$ cat src/rtl/btn_conditioner.sv
// Button input conditioning: per-bit synchronizer, debounce counter and edge detector.
// Produces clean debounced levels plus registered one-cycle press/release pulses.
module btn_conditioner #(
  parameter int unsigned WIDTH           = 8,
  parameter int unsigned SYNC_STAGES     = 2,
  parameter int unsigned DEBOUNCE_CYCLES = 1000,
  parameter int unsigned CNT_W           = 16
) (
  input  logic             clk,
  input  logic             rst_n,
  input  logic             ena,
  input  logic [WIDTH-1:0] btn_raw,
  output logic [WIDTH-1:0] btn_level,
  output logic [WIDTH-1:0] btn_press,
  output logic [WIDTH-1:0] btn_release,
  output logic             any_press
);

  localparam logic [CNT_W-1:0] CntMax = CNT_W'(DEBOUNCE_CYCLES - 1);
  localparam logic [CNT_W-1:0] CntOne = CNT_W'(1);

  logic [WIDTH-1:0] sync_q [SYNC_STAGES];
  logic [WIDTH-1:0] s;

  logic [WIDTH-1:0] db_q, db_d;
  logic [CNT_W-1:0] cnt_q [WIDTH];
  logic [CNT_W-1:0] cnt_d [WIDTH];
  logic [WIDTH-1:0] press_q, press_d;
  logic [WIDTH-1:0] release_q, release_d;

  // Synchronizer runs every cycle, independent of ena.
  always_ff @(posedge clk or negedge rst_n) begin
    if (!rst_n) begin
      for (int k = 0; k < SYNC_STAGES; k++) begin
        sync_q[k] <= '0;
      end
    end else begin
      sync_q[0] <= btn_raw;
      for (int k = 1; k < SYNC_STAGES; k++) begin
        sync_q[k] <= sync_q[k-1];
      end
    end
  end

  assign s = sync_q[SYNC_STAGES-1];

  // Counter clears whenever the synchronized level agrees with db or ena is low,
  // so any deviation shorter than DEBOUNCE_CYCLES is forgotten.
  always_comb begin
    db_d = db_q;
    for (int i = 0; i < WIDTH; i++) begin
      cnt_d[i] = '0;
      if (ena && (s[i] != db_q[i])) begin
        if (cnt_q[i] == CntMax) begin
          db_d[i] = s[i];
        end else begin
          cnt_d[i] = cnt_q[i] + CntOne;
        end
      end
    end
    press_d   = db_d & ~db_q;
    release_d = db_q & ~db_d;
  end

  always_ff @(posedge clk or negedge rst_n) begin
    if (!rst_n) begin
      db_q      <= '0;
      press_q   <= '0;
      release_q <= '0;
      for (int i = 0; i < WIDTH; i++) begin
        cnt_q[i] <= '0;
      end
    end else begin
      db_q      <= db_d;
      press_q   <= press_d;
      release_q <= release_d;
      for (int i = 0; i < WIDTH; i++) begin
        cnt_q[i] <= cnt_d[i];
      end
    end
  end

  assign btn_level   = db_q;
  assign btn_press   = press_q;
  assign btn_release = release_q;
  assign any_press   = |press_q;

endmodule

$ cat config.mk
export PLATFORM = asap7
export DESIGN_NAME = btn_conditioner
export DESIGN_NICKNAME = d
export VERILOG_FILES = /design/src/rtl/btn_conditioner.sv
export SDC_FILE = /design/constraint.sdc
export NUM_CORES = 1
export LEC_CHECK = 0
export BUFFER_PORTS_ARGS = -buffer_cell BUFx2_ASAP7_75t_R
export CORE_UTILIZATION = 35
export CORNER = WC
export CTS_CLUSTER_SIZE = 28
export DETAILED_ROUTE_END_ITERATION = 8
export PLACE_DENSITY = 0.49
export SYNTH_ARGS = -nofsm -noshare
export SYNTH_HDL_FRONTEND = slang
export SYNTH_SLANG_ARGS = --single-unit
$ cat constraint.sdc
# times in ps, capacitances in fF
create_clock -name clk -period 670 [get_ports clk]
set_input_delay 100.5 -clock clk [delete_from_list [all_inputs] [get_ports clk]]
set_output_delay 100.5 -clock clk [all_outputs]
set_load 1 [all_outputs]
==> results of run 1 <==
-- repair_timing --
item	CTS	global route
setup buffers	0	0
hold buffers	17	0
endpoints found under the hold margin	48	0
-- cells in the final DEF, fill, tap and decap left out, drive strengths merged --
| cell type | netlist | layout |
|---|---|---|
| OR2 | 25 | 25 |
| OA21 | 17 | 17 |
| TIEHI | 1 | 168 |
| OR5 | 26 | 26 |
| OA211 | 8 | 8 |
| NOR2 | 11 | 11 |
| NAND2 | 78 | 78 |
| XNOR2 | 5 | 5 |
| XOR2 | 24 | 24 |
| BUF | 28 | 80 |
| AO21 | 2 | 2 |
| OAI21 | 33 | 33 |
| OR4 | 42 | 42 |
| AOI21 | 7 | 7 |
| INV | 67 | 75 |
| AND2 | 24 | 24 |
| OA31 | 2 | 2 |
| NOR3 | 9 | 9 |
| AND3 | 116 | 116 |
| AND5 | 3 | 3 |
| OR3 | 56 | 56 |
| AO31 | 1 | 1 |
| AND4 | 7 | 7 |
| DFFASRHQN | 168 | 168 |
-- worst max-delay path, cell delays in order, from the launching register on --
cell         delay, ps
DFFASRHQNx1         97
AND4x1              63
AND5x1              65
INVx1               13
BUFx2               30
-- per-stage QoR --
stage                     power [mW]  utilization [%]  hold slack, ps  area [µm²]
after CTS                      0.377             41.3            14.0         137
after detailed placement       0.171             39.4            67.7         131
after global routing           0.386             41.3            11.4         137
final                          0.371             41.3            14.3         137
after floorplan                0.162                -            67.2         126
after global placement         0.171             39.4            67.5         131
-- sequential cells by signal (all words and copies together), names as in the netlist --
name	flops
cnt_q	128
s	8
btn_press	8
btn_release	8
sync_q	8
btn_level	8
-- per-layer routing --
layer	track usage, %	vias to the layer above	wire length (µm)
M1	-	2902	-
M2	15.7	4389	921
M3	11.3	222	960
M4	1.98	31	113
M5	1.30	0	30
M6	0	0	0
M7	0	-	0
-- final timing paths --
check / end / slack, ps / from / depth (start not counted)
worst max-delay path: any_press / 175 / btn_press[1]$_DFF_PN0_ / 4
worst min-delay path: cnt_q[6]$_DFF_PN0_ / 14 / rst_n / 2
worst max register to register: cnt_q[47]$_DFF_PN0_ / 205 / cnt_q[32]$_DFF_PN0_ / 4
worst min register to register: s[1]$_DFF_PN0_ / 67 / sync_q[9]$_DFF_PN0_ / 1
max in group asynchronous: cnt_q[56]$_DFF_PN0_ / 463 / rst_n / 3
min in group clk: sync_q[9]$_DFF_PN0_ / 26 / btn_raw[1] / 3
-- final cells by class --
class	count	area, µm²	area share, %
inverter	67	2.93	2.13
tap	134	3.91	2.85
tie	168	7.35	5.35
sequential	168	63.7	46.4
clock buffer	24	4.64	3.38
timing repair buffer	56	4.27	3.11
clock inverter	8	0.671	0.488
multi-input combinational	496	49.9	36.3
-- logic make-up (layout without fill, tap and decap cells) --
logic type / count (synthesis) / in the layout / share of synthesized area [%]
compound gates: 70 / 70 / 6.89
buf+inv: 95 / 155 / 4.32
simple gates: 397 / 397 / 31.2
flops: 168 / 168 / 53.6
other cells: 1 / 168 / 0.0368
xor+xnor: 29 / 29 / 3.92
-- cell usage after synthesis --
cell type / instances / area, µm²
DFFASRHQNx1: 168 / 63.7
AND3x1: 115 / 10.1
NAND2x1: 78 / 6.82
INVx1: 67 / 2.93
OR3x1: 56 / 4.90
OR4x1: 41 / 4.18
OAI21x1: 33 / 3.85
OR5x1: 25 / 2.92
AND2x2: 24 / 2.10
XOR2x2: 24 / 3.85
OR2x2: 23 / 2.01
BUFx2: 21 / 1.53
OA21x2: 17 / 1.74
NOR2x1: 11 / 0.962
NOR3x1: 9 / 1.44
OA211x2: 8 / 0.933
AND4x1: 7 / 0.714
AOI21x1: 7 / 0.816
BUFx3: 6 / 0.525
XNOR2x2: 5 / 0.802
AND5x1: 3 / 0.350
AO21x1: 2 / 0.175
OA31x2: 2 / 0.437
OR2x4: 2 / 0.233
AND3x2: 1 / 0.102
AO31x2: 1 / 0.233
BUFx6f: 1 / 0.146
OR4x2: 1 / 0.117
OR5x2: 1 / 0.131
TIEHIx1: 1 / 0.0437
-- power by group through the flow --
| stage | Clock (mW) | Combinational [mW] | Sequential, mW |
|---|---|---|---|
| floorplan | 0 | 0.0182 | 0.144 |
| global placement | 0 | 0.0263 | 0.145 |
| detailed placement | 0 | 0.0262 | 0.145 |
| CTS | 0.208 | 0.0276 | 0.141 |
| global route | 0.215 | 0.0296 | 0.142 |
| finish | 0.202 | 0.0274 | 0.141 |
==> flow_summary.yaml, run 1 <==
outcome:
  status: "completed"
cts:
  cts-htree-levels: 4
  cts_tree: "done"
  clk_latency_ps: 126
  postCtsResizedCells: 0
  cts_root_buffer: "BUFx4"
  clockBufferDepth: 2
  path_clk_slew_ps: 24
  cts_inserted_buffers: 17
  cts_sinks: 168
critical_path:
  worstSetupStartpointType: "register"
  arrival_ps: 395
  critPathKind: "reg2out"
  required_ps: 570
  endpoint_kind: "primary output"
  cp_max_fo: 2
global_routing:
  grt-ovfl-total: 0
  grt_pass1_wl_um: 3320
  grt_start_max_net_pins: 72
  grt_pass1_vias: 6732
  grt_use_total_pct: 6.15
sta:
  relSlewSlack_pct: 28.9
  rsz0062_at_grt: "no"
  final.setup.tns_ps: 0
  fin_ws_ps: 175
  finalSetupViolations: 0
  fin_skew_ps: 8.30
  hold_viol: 0
  min_period_ps: 495
  fmax_ghz: 2.02
  post-route-period-util_pct: 73.9
  drv_slew: 0
  tightest_slew_ps: 227
route:
  via_per_inst: 6.73
  drc: 0
  wl_per_cell_um: 1.81
  drtAntennaViolNets: 0
  first_pass_iters: 4
  drt_iter0_markers: 185
  routed-via-count: 7544
  wl_um: 2030
synthesis:
  ys_ff_latch: 168
  syn_area_per_cell_um2: 0.156
  seq_area_frac_synth_pct: 53.6
  synth_cells: 760
  syn_area_um2: 119
  ys_types: 30
  ys_warn_count: 1
die:
  io_pins: 36
  die-area_um2: 417
  initial_core_util_pct: 35.8
  core_um2: 332
  core.rowCount: 67
  die_h_um: 20.4
  die_w_um: 20.4
placed_design:
  dp_hpwl_um: 1410
  io_buffers: 35
  place_congestion: 0.527
  dp_slack_ps: 207
  dp.cells: 1072
min_path:
  hp-class: "in2async"
final_layout:
  num-nets-final: 985
  area_delta_synth_final_pct: 15.7
  drive_gt1_share_pct: 20.0
  filler_cell_count: 1687
  fin_cells: 1121
  insertedDiodeCount: 0
power_and_ir_drop:
  powerDensity_nw_per_um2: 2700
  power_frac_seq_pct: 38.1
  leakagePower_nw: 1290
  irDropWorstVdd_uv: 1340
  p_sw_mw: 0.107
  p_int_mw: 0.262
  combPwrFrac_pct: 7.4
  p_sw_share_pct: 28.9
  power_frac_clock_pct: 54.5
run:
  drv_cap: 0
(Power assumes the default switching activity.)
==> run 2, diff against run 1 <==
--- a/config.mk
+++ b/config.mk
@@ -10,7 +10,7 @@
 export CORNER = WC
 export CTS_CLUSTER_SIZE = 28
 export DETAILED_ROUTE_END_ITERATION = 8
-export PLACE_DENSITY = 0.49
+export PLACE_DENSITY = 0.51
 export SYNTH_ARGS = -nofsm -noshare
 export SYNTH_HDL_FRONTEND = slang
 export SYNTH_SLANG_ARGS = --single-unit
==> constraint.sdc (replaced) <==
# times in ps, capacitances in fF
create_clock -name clk -period 400 [get_ports clk]
set_input_delay 60 -clock clk [delete_from_list [all_inputs] [get_ports clk]]
set_output_delay 60 -clock clk [all_outputs]
set_load 1 [all_outputs]
==> run 2 against run 1 <==
The run now ends with setup timing unresolved. Clock skew increased by 1.4 ps. Utilization grew 3.2 points. Non-clock buffer count is 135 higher. Critical path type unchanged. Global-route usage rose by 0.41 points.
==> flow_summary.yaml, run 2 (same netlist as run 1, synthesis figures left out) <==
sta:
  fin_ws_ps: -47.3
  finalSetupViolations: 2
  tightest_slew_ps: 206
  post-route-period-util_pct: 112
  relSlewSlack_pct: 35.6
  drv_slew: 0
  fin_skew_ps: 9.67
  hold_viol: 0
  min_period_ps: 447
  rsz0062_at_grt: "yes"
  fmax_ghz: 2.24
  holdWs_ps: 8.78
die:
  core_um2: 332
  die_h_um: 20.4
  io_pins: 36
  initial_core_util_pct: 35.8
  die_w_um: 20.4
  core.rowCount: 67
  die-area_um2: 417
final_layout:
  drive_gt1_share_pct: 29.5
  layout_commonest_cell: "BUFx2"
  fin_cells: 1254
  filler_cell_count: 1725
  fin_area_um2: 148
  num-nets-final: 1121
  multi_input_area_um2: 50.0
  regArea_um2: 63.7
  largest_reg_flops: 128
  regMostFlops: "cnt_q"
  insertedDiodeCount: 0
  area_delta_synth_final_pct: 24.5
  layout_common_cells: "BUFx2, DFFASRHQNx1, TIEHIx1"
cts:
  cts_root_buffer: "BUFx4"
  cts_tree: "done"
  cts_sinks: 168
  cts_inserted_buffers: 17
  clockBufferDepth: 2
  cts-htree-levels: 4
  path_clk_slew_ps: 26
  clk_latency_ps: 130
critical_path:
  cp_slowest_cell: "DFFASRHQNx1"
  worstSetupStartpointType: "register"
  arrival_ps: 387
  required_ps: 340
  critPathKind: "reg2out"
  endpoint_kind: "primary output"
  critPathTopFamily: "simple AND/OR/NAND/NOR gates"
  critPathMaxStageDelay_ps: 95
  cp_num_buf_inv: 2
  worstPathCellList: "AND4x1 > AND5x1 > INVx1 > BUFx3"
  cp_max_fo: 2
global_routing:
  grt_use_total_pct: 6.56
  grt_pass1_vias: 7525
  grt_start_max_net_pins: 69
  grt-ovfl-total: 0
  grt_pass1_wl_um: 3530
route:
  dr_wl_m4_um: 125
  drt_iter0_markers: 178
  via_per_inst: 6.47
  wl_m2_um: 931
  wl_m3_um: 1080
  routed-via-count: 8108
  wl_per_cell_um: 1.73
  drc: 0
  first_pass_iters: 3
  drtAntennaViolNets: 0
  wl_um: 2170
outcome:
  violations: "setup timing"
  status: "finished, violations left"
placed_design:
  dp.cells: 1182
  io_buffers: 35
  dp_slack_ps: -5.51
  dpl-instance-area_um2: 139
  dp_hpwl_um: 1560
  place_congestion: 0.528
min_path:
  hp-class: "in2reg"
power_and_ir_drop:
  irDropWorstVdd_uv: 1760
  powerDensity_nw_per_um2: 4240
  leakagePower_nw: 1510
  power_mw: 0.627
run:
  drv_cap: 0
-- run 2: layer usage --
layer,share of wire (%),GRT usage (%),vias up
M1,-,-,3173
M2,43,15.4,4676
M3,50,13.2,227
M4,5.8,2.04,30
M5,1.5,1.41,2
M6,0,0,0
M7,0,0,-
-- run 2: what timing repair did --
item                       CTS  global route
pin swaps                    7            16
gates cloned                 0             1
setup buffers                6             6
hold endpoints to repair    78             2
hold buffers                29             2
setup endpoints to repair    9            28
-- run 2: worst min-delay path: stages --
cell and delay (ps):
BUFx2 24, BUFx2 26, BUFx2 26, BUFx2 27
-- run 2: area by class of cell --
type	instances	area share (%)
flip-flops and latches	168	43.1
multi-input cells	497	33.8
repair buffers	191	10.0
tie cells	168	4.97
clock buffers	25	3.23
well taps	134	2.64
inverters	67	1.98
clock inverters	4	0.247
-- run 2: worst paths after layout --
kind | startpoint | to | slack (ps) | depth (start not counted)
worst max-delay path | btn_press[0]$_DFF_PN0_ | any_press | -47 | 4
worst min-delay path | btn_raw[2] | sync_q[10]$_DFF_PN0_ | 9 | 4
worst max register to register | cnt_q[32]$_DFF_PN0_ | cnt_q[46]$_DFF_PN0_ | -2 | 5
worst min register to register | sync_q[13]$_DFF_PN0_ | s[5]$_DFF_PN0_ | 67 | 1
max in group asynchronous | rst_n | sync_q[14]$_DFF_PN0_ | 291 | 4
min in group asynchronous | rst_n | s[0]$_DFF_PN0_ | 15 | 4
-- run 2: power by group --
| part | internal [mW] | switching, mW | total (mW) |
|---|---|---|---|
| logic | 0.0211 | 0.0341 | 0.0563 |
| registers | 0.230 | 0.00322 | 0.234 |
| clock network | 0.196 | 0.140 | 0.337 |
-- run 2: through the flow --
| stage | util, % | TNS, ps |
|---|---|---|
| final | 44.5 | -49.2 |
| after global placement | 41.9 | -4.53 |
| after CTS | 44.3 | -61.8 |
| after global routing | 44.5 | -98.0 |
| after floorplan | - | -264 |
| after detailed placement | 41.9 | -13.4 |
==> run 3, diff against run 2 <==
--- a/config.mk
+++ b/config.mk
@@ -10,7 +10,7 @@
 export CORNER = WC
 export CTS_CLUSTER_SIZE = 28
 export DETAILED_ROUTE_END_ITERATION = 8
-export PLACE_DENSITY = 0.51
+export PLACE_DENSITY = 0.49
 export SYNTH_ARGS = -nofsm -noshare
 export SYNTH_HDL_FRONTEND = slang
 export SYNTH_SLANG_ARGS = --single-unit
==> constraint.sdc (replaced) <==
# times in ps, capacitances in fF
create_clock -name clk -period 480 [get_ports clk]
set_input_delay 72 -clock clk [delete_from_list [all_inputs] [get_ports clk]]
set_output_delay 72 -clock clk [all_outputs]
set_load 1 [all_outputs]
==> run 3 against run 2 <==
The flow now finishes without violations. Routed wire length down 3.0%. Clock power decreased by 20%. Non-clock buffer count decreased by 94. First-iteration DRC count increased by 12%. Global-route usage shrank 0.13 points. Power fell by 19%. Sequential power decreased by 17%. Critical path type unchanged. Critical endpoint unchanged. Largest cell class unchanged.
==> flow_summary.yaml, run 3 (same netlist as run 1, synthesis figures left out) <==
power_and_ir_drop:
  powerDensity_nw_per_um2: 3630
  irDropWorstVdd_uv: 1930
  leakagePower_nw: 1340
placed_design:
  dp_slack_ps: 55.2
  place_congestion: 0.527
  dp_hpwl_um: 1490
  io_buffers: 35
  dp.cells: 1099
final_layout:
  fin_cells: 1158
  largest_reg_flops: 128
  area_delta_synth_final_pct: 17.9
  drive_gt1_share_pct: 22.9
  insertedDiodeCount: 0
  num-nets-final: 1026
  regMostFlops: "cnt_q"
  layout_common_cells: "DFFASRHQNx1, TIEHIx1, AND3x1"
cts:
  cts-htree-levels: 4
  cts_sinks: 168
  clk_latency_ps: 127
  path_clk_slew_ps: 25
  clockBufferDepth: 2
  cts_tree: "done"
  cts_root_buffer: "BUFx4"
  cts_inserted_buffers: 17
route:
  drtAntennaViolNets: 0
  routed-via-count: 7697
  dr_wl_m4_um: 111
  drc: 0
  wl_m2_um: 939
  wl_um: 2110
  first_pass_iters: 4
  top_layer: "M5"
  via_per_inst: 6.65
  wl_m3_um: 1030
  wl_per_cell_um: 1.82
  drt_iter0_markers: 199
sta:
  hold_viol: 0
  fmax_ghz: 2.19
  relSlewSlack_pct: 50.5
  tightest_slew_ps: 159
  min_period_ps: 457
  rsz0062_at_grt: "no"
  holdWs_ps: 22.7
  fin_ws_ps: 22.9
  final.setup.tns_ps: 0
  drv_slew: 0
  fin_skew_ps: 8.73
  post-route-period-util_pct: 95.2
  finalSetupViolations: 0
critical_path:
  cp_max_fo: 2
  worstSetupStartpointType: "register"
  required_ps: 408
  arrival_ps: 385
  endpoint_kind: "primary output"
  critPathKind: "reg2out"
global_routing:
  grt_use_total_pct: 6.43
  grt_pass1_vias: 7181
  grt-ovfl-total: 0
  grt_start_max_net_pins: 56
  grt_pass1_wl_um: 3450
die:
  initial_core_util_pct: 35.8
  die_h_um: 20.4
  core.rowCount: 67
  io_pins: 36
  core_um2: 332
  die-area_um2: 417
  die_w_um: 20.4
outcome:
  status: "completed"
run:
  drv_cap: 0
min_path:
  hp-class: "in2reg"
[run 3: changes by cell type in the layout (fill, tap and decap cells not counted), sizes merged]
cell,change
BUF,-96
OA21,-1
INV,+1
[run 3: routing by layer]
layer  vias up  GRT usage [%]
M1        2980              -
M2        4451           15.4
M3         236           12.7
M4          30           2.08
M5           0           1.30
M6           0              0
M7           -              0
[run 3: worst paths after layout]
kind	from	endpoint	slack, ps	cells past startpoint
setup / recovery	btn_press[0]$_DFF_PN0_	any_press	23	4
hold / removal	btn_raw[2]	sync_q[10]$_DFF_PN0_	23	4
setup reg to reg	cnt_q[20]$_DFF_PN0_	cnt_q[27]$_DFF_PN0_	47	4
hold reg to reg	sync_q[12]$_DFF_PN0_	s[4]$_DFF_PN0_	68	1
max in group asynchronous	rst_n	cnt_q[32]$_DFF_PN0_	376	4
min in group asynchronous	rst_n	cnt_q[13]$_DFF_PN0_	25	4
[run 3: power by group]
group | switching (mW) | leakage, nW | internal, mW
logic | 0.0276 | 926 | 0.0149
registers | 0.00295 | 317 | 0.192
clock network | 0.115 | 98.4 | 0.154
[run 3: critical path: stages, from the launching register on]
cell         delay, ps
DFFASRHQNx1         93
AND4x1              59
AND5x1              60
INVx1               16
BUFx2               30
[run 3: stage by stage]
step / instance area, µm² / utilization [%] / total power, mW
after floorplan: 126 / - / 0.226
after global placement: 133 / 40.0 / 0.240
after detailed placement: 133 / 40.0 / 0.241
after CTS: 140 / 42.1 / 0.516
after global routing: 140 / 42.2 / 0.529
final: 140 / 42.2 / 0.509
[run 3: timing repair]
action                                  4_1_cts  5_1_grt
hold endpoints to repair                     47        9
cloned                                        0        0
pin swaps                                     0        2
setup buffers                                 1        3
endpoints found under the setup margin        1        1
hold buffers                                 26        1
[run 3: final cells by class]
cell class,instances,area (µm²)
clock buffers,23,4.46
clock inverters,5,0.423
fillers,1737,192
inverters,67,2.93
multi-input cells,496,49.9
flip-flops and latches,168,63.7
well taps,134,3.91
tie cells,168,7.35
repair buffers,97,7.41
